[config.mk]
export PLATFORM = ihp-sg13g2
export DESIGN_NAME = dmem_access_unit
export DESIGN_NICKNAME = d
export VERILOG_FILES = /design/src/rtl/riscv_pkg.sv /design/src/rtl/dmem_access_unit_load_extend.sv /design/src/rtl/dmem_access_unit.sv
export SDC_FILE = /design/constraint.sdc
export NUM_CORES = 1
export LEC_CHECK = 0
export ABC_AREA = 0
export ABC_CLOCK_PERIOD_IN_PS = 1400
export BUFFER_PORTS_ARGS = -buffer_cell sg13g2_buf_2
export CAP_MARGIN = 20
export CORE_MARGIN = 25
export CORE_UTILIZATION = 35
export CTS_BUF_LIST = sg13g2_buf_8
export DETAILED_ROUTE_END_ITERATION = 10
export PLACE_DENSITY_LB_ADDON = 0.12
export REMOVE_ABC_BUFFERS = 1
export SLEW_MARGIN = 20
export SYNTH_ARGS = -nofsm -noshare
export SYNTH_HDL_FRONTEND = slang
export SYNTH_SLANG_ARGS = --single-unit
export TNS_END_PERCENT = 1
[constraint.sdc]
create_clock -name clk -period 1.4 [get_ports clk]
set_input_delay 0.07 -clock clk [delete_from_list [all_inputs] [get_ports clk]]
set_output_delay 0.07 -clock clk [all_outputs]
set_load 0.03 [all_outputs]
[src/rtl/riscv_pkg.sv]
// Shared definitions for the memory stage: load/store one-hot bit positions,
// the data-access FSM state encoding and the load-type priority resolver.
package riscv_pkg;

    localparam int LD_LB  = 0;
    localparam int LD_LBU = 1;
    localparam int LD_LH  = 2;
    localparam int LD_LHU = 3;
    localparam int LD_LW  = 4;

    localparam int ST_SB  = 0;
    localparam int ST_SH  = 1;
    localparam int ST_SW  = 2;

    typedef enum logic [1:0] {
        S_IDLE = 2'd0,
        S_REQ  = 2'd1,
        S_WAIT = 2'd2,
        S_DONE = 2'd3
    } dmem_state_e;

    // Collapses a possibly multi-hot load field to one hot bit: lw > lh > lhu > lb > lbu.
    function automatic logic [4:0] ld_resolve(input logic [4:0] ld);
        logic [4:0] r;
        r = '0;
        if (ld[LD_LW])       r[LD_LW]  = 1'b1;
        else if (ld[LD_LH])  r[LD_LH]  = 1'b1;
        else if (ld[LD_LHU]) r[LD_LHU] = 1'b1;
        else if (ld[LD_LB])  r[LD_LB]  = 1'b1;
        else if (ld[LD_LBU]) r[LD_LBU] = 1'b1;
        return r;
    endfunction

endpackage

[src/rtl/dmem_access_unit_load_extend.sv]
// Combinational byte/halfword/word extraction and sign/zero extension of a
// read word; shared with the writeback forwarding path.
module load_extend
    import riscv_pkg::*;
(
    input  logic [31:0] i_rdata,
    input  logic [1:0]  i_off,
    input  logic [4:0]  i_ld_type,
    output logic [31:0] o_data
);

    logic [7:0]  w_byte;
    logic [15:0] w_half;

    always_comb begin
        case (i_off)
            2'd0:    w_byte = i_rdata[7:0];
            2'd1:    w_byte = i_rdata[15:8];
            2'd2:    w_byte = i_rdata[23:16];
            default: w_byte = i_rdata[31:24];
        endcase
        w_half = i_off[1] ? i_rdata[31:16] : i_rdata[15:0];

        o_data = '0;
        if (i_ld_type[LD_LW])       o_data = i_rdata;
        else if (i_ld_type[LD_LH])  o_data = {{16{w_half[15]}}, w_half};
        else if (i_ld_type[LD_LHU]) o_data = {16'h0000, w_half};
        else if (i_ld_type[LD_LB])  o_data = {{24{w_byte[7]}}, w_byte};
        else if (i_ld_type[LD_LBU]) o_data = {24'h00_0000, w_byte};
    end

endmodule

[src/rtl/dmem_access_unit.sv]
// Memory-stage data access controller: one req/gnt (+rvalid for loads)
// transaction per access, lane-aligned stores, extended loads, pipeline stall.
// Optional build macro MISALIGN_TRAP_EN: trap misaligned lh/lhu/sh/lw/sw with bus_err.
module dmem_access_unit
    import riscv_pkg::*;
#(
    parameter int WAIT_MAX = 15
) (
    input  logic        clk,
    input  logic        rst,
    input  logic        memwriteM,
    input  logic [4:0]  loadsrcM,
    input  logic [2:0]  StoreSrcM,
    input  logic [1:0]  AdrM,
    input  logic [31:0] aluresultM,
    input  logic [31:0] writeDataM,
    output logic        mem_req,
    output logic        mem_we,
    output logic [29:0] mem_addr,
    output logic [3:0]  mem_be,
    output logic [31:0] mem_wdata,
    input  logic        mem_gnt,
    input  logic        mem_rvalid,
    input  logic [31:0] mem_rdata,
    output logic        stall_o,
    output logic [31:0] load_data,
    output logic        load_valid,
    output logic        bus_err,
    output logic [1:0]  o_dbg_state
);

    localparam logic [3:0] CNT_LAST = 4'(WAIT_MAX - 1);

    dmem_state_e r_state;
    dmem_state_e w_next_state;

    logic [3:0]  r_cnt;
    logic        r_mem_req;
    logic        r_mem_we;
    logic [29:0] r_mem_addr;
    logic [3:0]  r_mem_be;
    logic [31:0] r_mem_wdata;
    logic [4:0]  r_ld_type;
    logic [1:0]  r_off;
    logic [31:0] r_load_data;
    logic        r_load_valid;
    logic        r_bus_err;

    logic        w_active;
    logic        w_misalign;
    logic        w_timeout;
    logic        w_stall;
    logic [4:0]  w_ld_type;
    logic [3:0]  w_be;
    logic [31:0] w_wdata;
    logic [31:0] w_ext_data;
    logic        w_unused;

    // The offset arrives separately as AdrM; the low address bits are redundant.
    assign w_unused = ^aluresultM[1:0];

    always_comb begin
        w_active  = memwriteM | (|loadsrcM);
        w_ld_type = memwriteM ? 5'd0 : ld_resolve(loadsrcM);
        w_timeout = (r_cnt == CNT_LAST);

        w_be    = 4'b1111;
        w_wdata = writeDataM;
        if (memwriteM && !StoreSrcM[ST_SW]) begin
            if (StoreSrcM[ST_SH]) begin
                w_be    = AdrM[1] ? 4'b1100 : 4'b0011;
                w_wdata = {2{writeDataM[15:0]}};
            end else if (StoreSrcM[ST_SB]) begin
                w_be    = 4'b0001 << AdrM;
                w_wdata = {4{writeDataM[7:0]}};
            end
        end

`ifdef MISALIGN_TRAP_EN
        if (memwriteM)
            w_misalign = (StoreSrcM[ST_SW] & (|AdrM)) |
                         (~StoreSrcM[ST_SW] & StoreSrcM[ST_SH] & AdrM[0]);
        else
            w_misalign = (w_ld_type[LD_LW] & (|AdrM)) |
                         ((w_ld_type[LD_LH] | w_ld_type[LD_LHU]) & AdrM[0]);
`else
        w_misalign = 1'b0;
`endif
    end

    // Next-state and stall; stall drops in DONE so EX/MEM can advance.
    always_comb begin
        w_next_state = r_state;
        w_stall      = 1'b0;
        case (r_state)
            S_IDLE: begin
                if (w_active) begin
                    w_stall      = 1'b1;
                    w_next_state = w_misalign ? S_DONE : S_REQ;
                end
            end
            S_REQ: begin
                w_stall = 1'b1;
                if (mem_gnt)        w_next_state = r_mem_we ? S_DONE : S_WAIT;
                else if (w_timeout) w_next_state = S_DONE;
            end
            S_WAIT: begin
                w_stall = 1'b1;
                if (mem_rvalid || w_timeout) w_next_state = S_DONE;
            end
            S_DONE:  w_next_state = S_IDLE;
            default: w_next_state = S_IDLE;
        endcase
    end

    always_ff @(posedge clk or negedge rst) begin
        if (!rst) r_state <= S_IDLE;
        else      r_state <= w_next_state;
    end

    load_extend u_load_extend (
        .i_rdata   (mem_rdata),
        .i_off     (r_off),
        .i_ld_type (r_ld_type),
        .o_data    (w_ext_data)
    );

    always_ff @(posedge clk or negedge rst) begin
        if (!rst) begin
            r_cnt        <= '0;
            r_mem_req    <= 1'b0;
            r_mem_we     <= 1'b0;
            r_mem_addr   <= '0;
            r_mem_be     <= '0;
            r_mem_wdata  <= '0;
            r_ld_type    <= '0;
            r_off        <= '0;
            r_load_data  <= '0;
            r_load_valid <= 1'b0;
            r_bus_err    <= 1'b0;
        end else begin
            r_load_valid <= 1'b0;
            r_bus_err    <= 1'b0;
            case (r_state)
                S_IDLE: begin
                    if (w_active) begin
                        if (w_misalign) begin
                            r_bus_err <= 1'b1;
                        end else begin
                            r_mem_req   <= 1'b1;
                            r_mem_we    <= memwriteM;
                            r_mem_addr  <= aluresultM[31:2];
                            r_mem_be    <= w_be;
                            r_mem_wdata <= w_wdata;
                            r_ld_type   <= w_ld_type;
                            r_off       <= AdrM;
                            r_cnt       <= '0;
                        end
                    end
                end
                S_REQ: begin
                    if (mem_gnt) begin
                        r_mem_req <= 1'b0;
                        r_cnt     <= '0;
                    end else if (w_timeout) begin
                        r_mem_req <= 1'b0;
                        r_bus_err <= 1'b1;
                        if (!r_mem_we) r_load_data <= '0;
                    end else begin
                        r_cnt <= r_cnt + 4'd1;
                    end
                end
                S_WAIT: begin
                    if (mem_rvalid) begin
                        r_load_data  <= w_ext_data;
                        r_load_valid <= 1'b1;
                    end else if (w_timeout) begin
                        r_bus_err   <= 1'b1;
                        r_load_data <= '0;
                    end else begin
                        r_cnt <= r_cnt + 4'd1;
                    end
                end
                default: ;
            endcase
        end
    end

    assign mem_req     = r_mem_req;
    assign mem_we      = r_mem_we;
    assign mem_addr    = r_mem_addr;
    assign mem_be      = r_mem_be;
    assign mem_wdata   = r_mem_wdata;
    assign stall_o     = w_stall;
    assign load_data   = r_load_data;
    assign load_valid  = r_load_valid;
    assign bus_err     = r_bus_err;
    assign o_dbg_state = r_state;

endmodule

======== After elaboration in Yosys (flattened, before gate mapping) ========
Cells that the tools add are included.
operators by class
  $add $sub $neg .......................... 1
  equality and inequality tests ........... 14
  multiplexer cells ....................... 54
  reduce and logical (&&, ||, !) cells .... 15
  divide/modulo/power cells ............... 0
  shift operators ......................... 1
  magnitude comparators ................... 0
  multipliers ............................. 0
  bitwise logic cells ..................... 1
operators with widths
  kind                 number
  $mux 32              12
  $pmux 32 s2          1
  $mux 4               9
  $pmux 8 s3           1
  $mux 1               17
  $mux 16              1
  $mux 2               6
  $ne 2x2->1 const B   6
  $pmux 4 s3           1
  $reduce_and 3->1     3
  $mux 8               1
  $pmux 2 s4           1
  $eq 2x2->1 const B   3
  $ne 3x3->1 const B   2
  $pmux 1 s2           3
  $mux 5               1
  $reduce_and 5->1     1
  $reduce_or 5->1      1
  $add 4x1->4 const B  1
  $eq 2x1->1 const B   2
  $eq 4x4->1 const B   1
  $logic_not 2->1      2
  $reduce_bool 2->1    2
  $shl 1x2->4 const A  1
  other kinds (7)      7
word-level totals
  register bits ........................... 115
  memories ................................ 0
  latch bits .............................. 0
  RAM bits ................................ 0
  logic and storage cells ................. 98
  ROM bits ................................ 0
  output and inout bits ................... 105

======== Longest topological paths before layout ========
Gate-level depths: netlist of run 1.
  word-level depth ........................ 9
  depth in mapped cells ................... 8

======== By module ========
A second synthesis of run 1 with hierarchy kept.
unflattened totals
  cell total of the unflattened synthesis .. 542
  area total of the unflattened synthesis .. 11125.7 um^2
by module, submodules not included
  module            seq. area each (um^2)  times used  area an instance (um^2)  cells an instance
  dmem_access_unit  5633.7                 1           9628.9                   417
  load_extend       0.0                    1           1496.8                   125

======== Least setup slack after synthesis of run 1 ========
Ideal clock, no wire load.
  kind .................................... register to register
  start ................................... reg r_state[1] (netlist: o_dbg_state[1])
  end ..................................... reg r_mem_addr[0] (netlist: mem_addr[0])
  required time ........................... 1278 ps
  setup time .............................. 122 ps
  setup slack ............................. 262 ps
  cell stages (with the launch flop) ...... 8
  data arrival time ....................... 1015 ps
  cells stage by stage .................... dfrbpq_1 -> buf_8 -> nor2_1 -> buf_2 -> and2_1 -> buf_8 -> buf_4 -> mux2_1
on the way
  word-level cells in the longest chain between the ends .. 2
RTL lines
  what                               line                     RTL
  start, declared                    dmem_access_unit.sv:34   dmem_state_e r_state;
  start signal, assigned             dmem_access_unit.sv:118  else r_state <= w_next_state;
  $logic_not 2->1                    dmem_access_unit.sv:144  case (r_state)
  $reduce_and 2->1 (no source line)  n/a
  end signal, assigned               dmem_access_unit.sv:152  r_mem_addr <= aluresultM[31:2];
  end, declared                      dmem_access_unit.sv:40   logic [29:0] r_mem_addr;
Every way passes these cells.
A chain may end at the register's enable or synchronous reset.

======== Worst setup path in the final report of run 1 ========
  start ................................... reg r_state[0] (netlist: o_dbg_state[0])
  end ..................................... reg r_mem_addr[12] (netlist: mem_addr[12])
Same word-level chain as after synthesis.

==> metrics.yaml, run 1 <==
reg2reg_to: "mem_addr[12]$_DFFE_PN0P_"
clock_sinks: 115
synth_seq_cells: 115
fin_hold_ws_ps: 17.5
drt_iter0_drc: 210
relSlewSlack: 0.876
critPathRequiredTime_ps: 1580
diodes: 0
ys_types: 32
place_ws_ps: 92.0
reg2reg_from: "o_dbg_state[0]$_DFFE_PN0P_"
cp_slowest_cell: "dfrbpq_1"
cp-startpoint: "o_dbg_state[0]$_DFFE_PN0P_"
cts.htree.levels: 5
critPathTopFamily: "buffers and inverters"
num_vias: 5329
start_util: 0.362
drv_fanout: 1
portBuffers: 213
hold_path.class: "input pin to flip-flop"
cp.arrival_ps: 1440
cts_tree: "done"
viasPerCell: 5.78
fin_nets: 1022
critPathCaptureType: "flip-flop"
netlist_instances: 550
p_seq_frac: 0.431
synth_ff_type: "dfrbpq_1"
p_int_mw: 11.5
fp.dieH_um: 221
die_area_um2: 49000
drc: 0
ys_warn_count: 1
hold_path_depth: 3
status: "complete, but fails checks"
p_leak_nw: 975
syn_avg_cell_area_um2: 18.7
layout-drive-gt1-share: 0.313
pwr-share-comb: 0.342
root_buffer: "buf_8"
hpwlAfterDp_mm: 22.3
firstDrtPassIters: 4
core_area_um2: 28300
antenna_found_initial: 0
cp_num_buf_inv: 2
swShare: 0.308
finalSetupViolations: 0
drtAntennaViolNets: 0
track_usage: 0.0777
fmax_mhz: 792
fin_crit_sh: 0.901
cts_buffers: 49
clock_skew_ps: 10.6
clockBufferDepth: 3
clock_power_share: 0.227
worst_slack_ps: 138
clk_pin_slew_ps: 20
powerDensity_nw_per_um2: 1140
cp_max_fo: 8
grt_pass1_vias: 5782
min_period_ps: 1260
hold_violations: 0
drv_slew: 0
instances_no_fill: 922
violations: "max-fanout violations"
io_pins: 216
grt_max_degree: 17
ys_seq_area_frac: 0.549
tightestPinTransition_ps: 310
reg2reg_depth: 5
critPathLaunchType: "flip-flop"
min_from: "loadsrcM[0]"
rows: 44
wl_per_cell_um: 31.2
maxCapViolations: 0
grt-ovfl-total: 0
tap-cell-count: 0
dp_cells: 798
routed_wirelength_mm: 28.8
area_growth_pct: 42.4
die-width_um: 221
path_class: "flip-flop to flip-flop"
mostFrequentLayoutCell: "buf_2"
place_congestion: 0.590
fin_util: 0.516
final_cell_mix: "224 x buf_2, 115 x dfrbpq_1, 75 x mux2_1"
power_switching_mw: 5.14
reg2reg_slack_ps: 140
peakVddDrop_mv: 11.8
insertion_delay_ps: 310
cts_setup_buffers: 0
cp_cell_sequence: "nor2_1 > and2_1 > buf_4 > buf_1 > mux2_1"
hold_path_end: "r_ld_type[1]$_DFFE_PN0P_"
max_stage_delay_ps: 220
netlist_area_um2: 10300
p_total_mw: 16.7
grt_first_pass_wirelength_mm: 42.3
rsz0062_at_grt: "false"
[sequential cells by signal (all words and copies together), names as in the netlist]
signal	cells
load_data	32
mem_wdata	32
mem_addr	30
r_ld_type	5
mem_be	4
r_cnt	4
o_dbg_state	2
r_off	2
bus_err	1
load_valid	1
mem_req	1
mem_we	1
[power by group through the flow]
stage | clock network (mW) | registers (mW) | logic (mW)
after global placement | 0 | 7.18 | 5.59
after detailed placement | 0 | 7.22 | 5.62
after floorplan | 0 | 8.47 | 2.11
after CTS | 3.84 | 7.20 | 5.74
after global routing | 4.02 | 7.33 | 6.15
final | 3.79 | 7.18 | 5.70
[final cells by class]
cell class | count | area, µm²
inverter | 25 | 140
sequential | 115 | 5630
multi-input combinational | 372 | 4060
timing repair buffer | 348 | 3560
clock buffer | 49 | 1160
clock inverter | 13 | 70.8
fill | 1589 | 13700
[worst reg2reg max path, stage by stage (launching register included)]
cell	delay, ps
dfrbpq_1	220
nor2_1	140
and2_1	200
buf_4	170
buf_1	200
mux2_1	210
[cell families (layout without fill, tap and decap cells)]
kind of cell	count (synthesis)	after routing	synth area share
and+or+nand+nor	169	169	0.137
AOI/OAI and AO/OA	127	127	0.124
DFF	115	115	0.549
muxes	76	76	0.134
buffers and inverters	63	435	0.0555
[stage by stage]
stage	instance area [µm²]	setup TNS [ps]
6_report	14600	0
5_1_grt	14600	0
4_1_cts	14600	0
3_5_place_dp	12400	0
3_3_place_gp	12400	0
2_1_floorplan	9840	-34670
[layer usage]
| layer | wire length [µm] | vias up | global-route usage |
|---|---|---|---|
| Metal2 | 15000 | 2509 | 0.185 |
| Metal1 | - | 2733 | - |
| Metal3 | 13300 | 85 | 0.131 |
| Metal5 | 7 | - | 0 |
| Metal4 | 423 | 2 | 0 |
[Yosys cell counts (2+ instances only)]
cell type	n	area [µm²]
dfrbpq_1	115	5630
mux2_1	75	1360
buf_8	4	94.3
a21oi_1	19	172
buf_4	8	116
nor2b_2	2	25.4
buf_2	18	163
nand2b_1	12	109
or2_1	2	18.1
nor2_1	51	370
nand2_2	2	21.8
o21ai_1	74	671
and2_1	5	45.4
nor4_1	8	87.1
a221oi_1	8	116
nand4_1	2	21.8
nand3_1	12	109
nand2_1	58	421
nand3b_1	5	63.5
nor3_1	2	18.1
a21o_1	14	178
a22oi_1	11	119
nor2b_1	4	36.3
inv_1	24	131
buf_1	8	58.1
[worst max-delay path by stage]
stage,endpoint,slack [ps],cells past startpoint
final,mem_addr[12]$_DFFE_PN0P_,140,5
after global routing,load_data[19]$_DFFE_PN0P_,2,6
after CTS,mem_addr[13]$_DFFE_PN0P_,100,5
after detailed placement,mem_addr[13]$_DFFE_PN0P_,90,5
after global placement,mem_addr[13]$_DFFE_PN0P_,130,5
after floorplan,mem_addr[0]$_DFFE_PN0P_,-530,3
[what timing repair did]
action / in CTS / in global routing
resized for setup: 0 / 2
hold buffers: 58 / 4
endpoints found under the setup margin: 0 / 5
hold endpoints to repair: 58 / 3
Note: power is estimated with default switching activity, not from simulation.
==> run 2: changes to the inputs <==
--- a/config.mk
+++ b/config.mk
@@ -5,7 +5,7 @@
 export SDC_FILE = /design/constraint.sdc
 export NUM_CORES = 1
 export LEC_CHECK = 0
-export ABC_AREA = 0
+export ABC_AREA = 1
 export ABC_CLOCK_PERIOD_IN_PS = 1400
 export BUFFER_PORTS_ARGS = -buffer_cell sg13g2_buf_2
 export CAP_MARGIN = 20
==> run 2 against run 1 <==
The flow still finishes with violations (max-fanout violations). Combinational power is 7.4% higher. Total power rose by 2.7%. Critical path depth is 5 higher. Synthesized area increased by 2.7%. Routed wire length rose by 2.3%. Critical endpoint is now mem_addr[26]$_DFFE_PN0P_. Largest cell class unchanged.
==> metrics.yaml, run 2 <==
fmax_mhz: 767  # -3.2%
synthSimpleGateAreaFrac: 0.222  # +0.0843
drt_iter0_drc: 206  # -1.9%
instances_no_fill: 1022  # +11%
dp_cells: 900  # +13%
viasPerCell: 5.49  # -5.0%
cts_buffers: 49  # unchanged
synthTopCellsByCount: "170 x nand2_1, 115 x dfrbpq_1, 67 x o21ai_1"
routed.top_layer: "Metal4"
diodes: 0  # unchanged
status: "complete, but fails checks"
min_period_ps: 1300  # +41.7 ps
synth_ff_type: "dfrbpq_1"
wl_metal4_um: 825  # +95%
drc: 0  # unchanged
timing.setup.tns_ps: 0  # unchanged
violations: "max-fanout violations"
place_area_um2: 12700  # +2.2%
routed-wl-metal3_mm: 13.4  # +0.89%
ys_warn_count: 1  # unchanged
io_pins: 216  # unchanged
synth.area.mux_share: 0.0740  # -0.0605
netlist_instances: 639  # +16%
hold_violations: 0  # unchanged
pwr-share-comb: 0.357  # +0.015
tightestPinTransition_ps: 370  # +59.5 ps
cts.htree.levels: 5  # unchanged
ys_seq_area_frac: 0.534  # -0.0145
fin_util: 0.507  # -0.00933
layout-drive-gt1-share: 0.289  # -0.0248
reg2reg_to: "load_data[24]$_DFFE_PN0P_"
insertion_delay_ps: 300  # about the same
place_ws_ps: 62.2  # -29.9 ps
grt_pass1_vias: 6054  # +4.7%
fin_crit_sh: 0.931  # +0.0298
final_cell_mix: "230 x buf_2, 168 x nand2_1, 114 x dfrbpq_1"
hold_path.class: "input pin to flip-flop"
reg2reg_from: "r_off[1]$_DFFE_PN0P_"
synth_top_area_frac: 0.534  # -0.0145
syn_avg_cell_area_um2: 16.5  # -12%
peakVddDrop_mv: 14.5  # +23%
antenna_found_initial: 0  # unchanged
design_area_um2: 14900  # +1.8%
critPathCaptureType: "flip-flop"
metal2_length_mm: 15.2  # +0.92%
fin_nets: 1122  # +9.8%
fp.dieH_um: 224  # +1.0%
rows: 45  # +2.3%
fillers: 1693  # +6.5%
p_seq_frac: 0.423  # -0.008
die-width_um: 224  # +1.0%
routed_wirelength_mm: 29.4  # +2.3%
reg2reg_slack_ps: 140  # about the same
hold_path_depth: 3  # unchanged
drtAntennaViolNets: 0  # unchanged
tap-cell-count: 0  # unchanged
reg2reg_depth: 11  # +6
power_switching_mw: 5.51  # +7.3%
critPathRequiredTime_ps: 1570  # about the same
wl_per_cell_um: 28.8  # -7.7%
rsz0062_at_grt: "true"
num_vias: 5614  # +5.3%
fin_hold_ws_ps: 15.3  # -2.17 ps
p_int_mw: 11.6  # +0.71%
netlist_area_um2: 10500  # +2.7%
clk_pin_slew_ps: 20  # about the same
drv_fanout: 1  # unchanged
grt_first_pass_wirelength_mm: 44.1  # +4.3%
p_leak_nw: 1020  # +4.7%
grt-ovfl-total: 0  # unchanged
clockBufferDepth: 3  # unchanged
synth.most_common_cell: "nand2_1"
drv_slew: 0  # unchanged
p_total_mw: 17.1  # +2.7%
synth_xor_area_frac: 0.00551  # +0.00551
start_util: 0.359  # -0.00353
die_area_um2: 50000  # +2.1%
grt_max_degree: 17  # unchanged
area_growth_pct: 41.2
ys_types: 27  # -16%
relSlewSlack: 0.853  # -0.0238
cts_tree: "done"
min_from: "mem_rvalid"
firstDrtPassIters: 4  # unchanged
synth_compound_area_frac: 0.0981  # -0.0258
worst_slack_ps: 96.3  # -41.7 ps
critPathLaunchType: "input pin"
root_buffer: "buf_8"
cp_max_fo: 8  # unchanged
synth_top_area_cell: "dfrbpq_1"
mostFrequentLayoutCell: "buf_2"
portBuffers: 213  # unchanged
clock_skew_ps: 5.06  # -5.54 ps
swShare: 0.322  # +0.0137
hpwlAfterDp_mm: 22.9  # +2.5%
track_usage: 0.0777  # about the same
place_congestion: 0.578  # -2.0%
powerDensity_nw_per_um2: 1150  # +0.88%
synth_comb_area_leader: "simple AND/OR/NAND/NOR gates"
core_area_um2: 29400  # +3.7%
finalSetupViolations: 0  # unchanged
yosys-top-cells-area: "dfrbpq_1 53%, nand2_1 12%, mux2_1 7.4%"
clock_sinks: 115  # unchanged
path_class: "input pin to flip-flop"
cp.arrival_ps: 1480  # +40 ps
clock_power_share: 0.220  # -0.007
synth_seq_cells: 115  # unchanged
maxCapViolations: 0  # unchanged
hold_path_end: "bus_err$_DFF_PN0_"
[run 2: cell count changes after synthesis, moves of 14 or more]
cell     delta
a21oi_1    +15
buf_2      -17
mux2_1     -32
nand2_1   +112
nand3_1    +38
nor2_1     -14
[run 2: worst max path at each step]
stage | startpoint | end | depth (start not counted)
final | memwriteM | mem_addr[26]$_DFFE_PN0P_ | 10
after global routing | memwriteM | stall_o | 9
after CTS | memwriteM | mem_addr[27]$_DFFE_PN0P_ | 10
after detailed placement | r_off[1]$_DFFE_PN0P_ | load_data[24]$_DFFE_PN0P_ | 11
after global placement | memwriteM | mem_addr[19]$_DFFE_PN0P_ | 9
after floorplan | o_dbg_state[1]$_DFFE_PN0P_ | mem_be[3]$_DFFE_PN0P_ | 5
[run 2: critical path, cell delays in order]
cell           delay, ps
dlygate4sd3_1        370
buf_2                 80
nor2_1               120
nand2_2               80
nor3_2                90
nand2b_1             120
nand2_2               90
buf_8                110
buf_2                150
mux2_1               200
[run 2: timing repair]
action,in CTS,in global routing
endpoints found under the setup margin,0,77
setup buffers,0,0
hold buffers,60,0
gates resized for setup,0,10
hold endpoints to repair,57,0
[run 2: cells by family after synthesis]
| family | count (synthesis) |
|---|---|
| xor gates and xnor gates | 4 |
| muxes | 43 |
| buffers and inverters | 70 |
| AOI/OAI and AO/OA | 110 |
| and+or+nand+nor | 297 |
| DFF | 115 |
[run 2: area by class of cell]
type / instances / area [µm²] / area share
clock buffer: 49 / 1160 / 0.0776
clock inverter: 13 / 70.8 / 0.00475
inverter: 36 / 203 / 0.0136
multi-input combinational: 454 / 4230 / 0.284
sequential: 115 / 5640 / 0.379
timing repair buffer: 355 / 3590 / 0.241
[run 2: layer usage]
layer,up-vias,GRT usage
Metal5,-,0
Metal4,0,0.00146
Metal3,118,0.126
Metal2,2543,0.190
Metal1,2953,-
[run 2: power by group through the flow]
stage	registers, mW	clock network [mW]	logic (mW)
4_1_cts	7.25	3.81	6.17
6_report	7.24	3.76	6.12
2_1_floorplan	8.44	0	2.38
5_1_grt	7.38	3.99	6.70
3_5_place_dp	7.26	0	6.06
3_3_place_gp	7.24	0	5.99
==> run 3: changes to the inputs <==
--- a/config.mk
+++ b/config.mk
@@ -13,6 +13,7 @@
 export CORE_UTILIZATION = 35
 export CTS_BUF_LIST = sg13g2_buf_8
 export DETAILED_ROUTE_END_ITERATION = 10
+export HOLD_SLACK_MARGIN = 0.1
 export PLACE_DENSITY_LB_ADDON = 0.12
 export REMOVE_ABC_BUFFERS = 1
 export SLEW_MARGIN = 20
==> run 3 against run 2 <==
The run still ends with max-fanout violations unresolved. Clock skew hardly changed. Clock power is essentially flat. Sequential power is essentially flat. Utilization up 3.0 points. Fmax grew 3.0%. Setup slack better by 38 ps. Non-clock buffer count up 55. Combinational power rose by 2%. Via count is 5.0% higher. Sequential share of layout area shrank 2.1 points. Register-to-register slack hardly changed. Largest power group unchanged.
==> metrics.yaml, run 3 (synthesis gave the netlist of run 2 again) <==
cp-startpoint: "memwriteM"
cp_max_fo: 8  # unchanged
p_total_mw: 17.3  # +0.87%
critPathRequiredTime_ps: 1580  # about the same
clock_sinks: 115  # unchanged
violations: "max-fanout violations"
path_depth: 10  # unchanged
critPathTopFamily: "buffers and inverters"
grt_pass1_vias: 6266  # +3.5%
drv_fanout: 1  # unchanged
p_leak_nw: 988  # -3.3%
core_area_um2: 29400  # unchanged
design_area_um2: 15800  # +6.0%
peakVddDrop_mv: 23.0  # +59%
pwr-share-comb: 0.362  # +0.005
fin_crit_sh: 0.904  # -0.0269
final_cell_mix: "228 x buf_2, 169 x nand2_1, 115 x dlygate4sd3_1"
place_congestion: 0.578  # unchanged
viasPerCell: 5.47  # -0.39%
path_class: "input pin to flip-flop"
critPathLaunchType: "input pin"
relSlewSlack: 0.858  # +0.00543
antenna_found_initial: 0  # unchanged
track_usage: 0.0793  # +0.00163
cts_tree: "done"
reg2reg_depth: 11  # unchanged
cts.htree.levels: 5  # unchanged
fmax_mhz: 790  # +3.0%
cp_num_buf_inv: 4  # unchanged
num_vias: 5893  # +5.0%
mostFrequentLayoutCell: "buf_2"
clockBufferDepth: 3  # unchanged
fin_nets: 1177  # +4.9%
insertion_delay_ps: 300  # about the same
rsz0062_at_grt: "true"
maxCapViolations: 0  # unchanged
swShare: 0.322  # about the same
portBuffers: 213  # unchanged
drtAntennaViolNets: 0  # unchanged
clock_power_share: 0.218  # -0.002
critPathCapture: "mem_addr[26]$_DFFE_PN0P_"
fp.dieH_um: 224  # unchanged
power_switching_mw: 5.57  # +0.97%
wl_per_cell_um: 28.0  # -2.7%
fin_hold_ws_ps: 146  # +131 ps
cp.arrival_ps: 1440  # -40 ps
max_stage_delay_ps: 390  # +20 ps
place_area_um2: 12700  # unchanged
clock_skew_ps: 4.96  # -0.101 ps
firstDrtPassIters: 4  # unchanged
area_growth_pct: 49.7
hold_path.class: "input pin to flip-flop"
diodes: 0  # unchanged
grt_first_pass_wirelength_mm: 45.4  # +3.0%
die_area_um2: 50000  # unchanged
status: "complete, but fails checks"
cpMostUsedCell: "buf_2"
powerDensity_nw_per_um2: 1090  # -4.8%
die-width_um: 224  # unchanged
cts_setup_buffers: 0  # unchanged
p_seq_frac: 0.420  # -0.003
critPathCaptureType: "flip-flop"
grt-ovfl-total: 0  # unchanged
cp_slowest_cell: "dlygate4sd3_1"
hold_path_depth: 4  # +1
root_buffer: "buf_8"
clk_pin_slew_ps: 20  # about the same
reg2reg_to: "load_data[16]$_DFFE_PN0P_"
tap-cell-count: 0  # unchanged
io_pins: 216  # unchanged
p_int_mw: 11.7  # +0.83%
hpwlAfterDp_mm: 22.9  # unchanged
drc: 0  # unchanged
cp_cell_sequence: "buf_2 > dlygate4sd3_1 > nor2_2 > nand2_1 > nor3_2 > nand2b_1 > nand2_2 > buf_8 > buf_2 > mux2_1"
drt_iter0_drc: 235  # +14%
tightestPinTransition_ps: 356  # -13.6 ps
reg2reg_from: "r_off[1]$_DFFE_PN0P_"
start_util: 0.359  # unchanged
rows: 45  # unchanged
min_period_ps: 1270  # -37.6 ps
reg2reg_slack_ps: 140  # about the same
grt_max_degree: 17  # unchanged
layout-drive-gt1-share: 0.272  # -0.0166
cts_buffers: 49  # unchanged
routed_wirelength_mm: 30.2  # +2.6%
finalSetupViolations: 0  # unchanged
hold_violations: 0  # unchanged
drv_slew: 0  # unchanged
fin_util: 0.537  # +0.0304
## run 3: how the worst min path moves through the flow
stage / startpoint / slack, ps / to
after global routing: StoreSrcM[0] / 130 / mem_wdata[9]$_DFFE_PN0P_
after CTS: StoreSrcM[0] / 120 / mem_wdata[9]$_DFFE_PN0P_
after detailed placement: loadsrcM[2] / 250 / r_ld_type[2]$_DFFE_PN0P_
after floorplan: rst / 170 / bus_err$_DFF_PN0_
after global placement: loadsrcM[2] / 260 / r_ld_type[2]$_DFFE_PN0P_
final: StoreSrcM[0] / 150 / mem_wdata[9]$_DFFE_PN0P_
## run 3: metrics by stage
| stage | setup TNS, ps | worst slack (ps) | cells |
|---|---|---|---|
| after detailed placement | 0 | 62.2 | 900 |
| final | 0 | 134 | 1077 |
| after global placement | 0 | 84.8 | 900 |
| after CTS | 0 | 11.4 | 1077 |
| after floorplan | -75590 | -1230 | 605 |
| after global routing | -52.9 | -13.5 | 1077 |
## run 3: power by group through the flow
stage	Clock, mW	Combinational (mW)	Sequential, mW
detailed placement	0	6.06	7.26
global placement	0	5.99	7.24
finish	3.77	6.26	7.25
global route	3.99	6.82	7.38
CTS	3.81	6.28	7.25
floorplan	0	2.38	8.44
## run 3: area by class of cell
cell class / instances / area [µm²]
Multi-Input combinational cell: 454 / 4230
Sequential cell: 115 / 5640
Timing Repair Buffer: 410 / 4490
Clock buffer: 49 / 1160
Clock inverter: 13 / 70.8
Inverter: 36 / 203
Fill cell: 1618 / 13600
## run 3: metal layers
layer / routed length [µm] / GRT usage / vias to the layer above
Metal1: - / - / 3067
Metal2: 16000 / 0.198 / 2709
Metal3: 13600 / 0.126 / 117
Metal4: 574 / 0 / 0
Metal5: 0 / 0 / -
## run 3: worst reg2reg max path, stage by stage, from the launching register on
cell and delay [ps]:
dfrbpq_2 220, inv_1 80, nand2_1 90, nand2_1 60, nand2_2 60, nand2_2 40, nand3_1 110, nand3_1 100
buf_2 130, buf_2 140, nand3_1 80, nand2_1 40
## run 3: what timing repair did
item	4_1_cts	5_1_grt
hold buffers	115	0
hold endpoints to repair	109	0
setup endpoints to repair	0	80
gates resized for setup	0	8
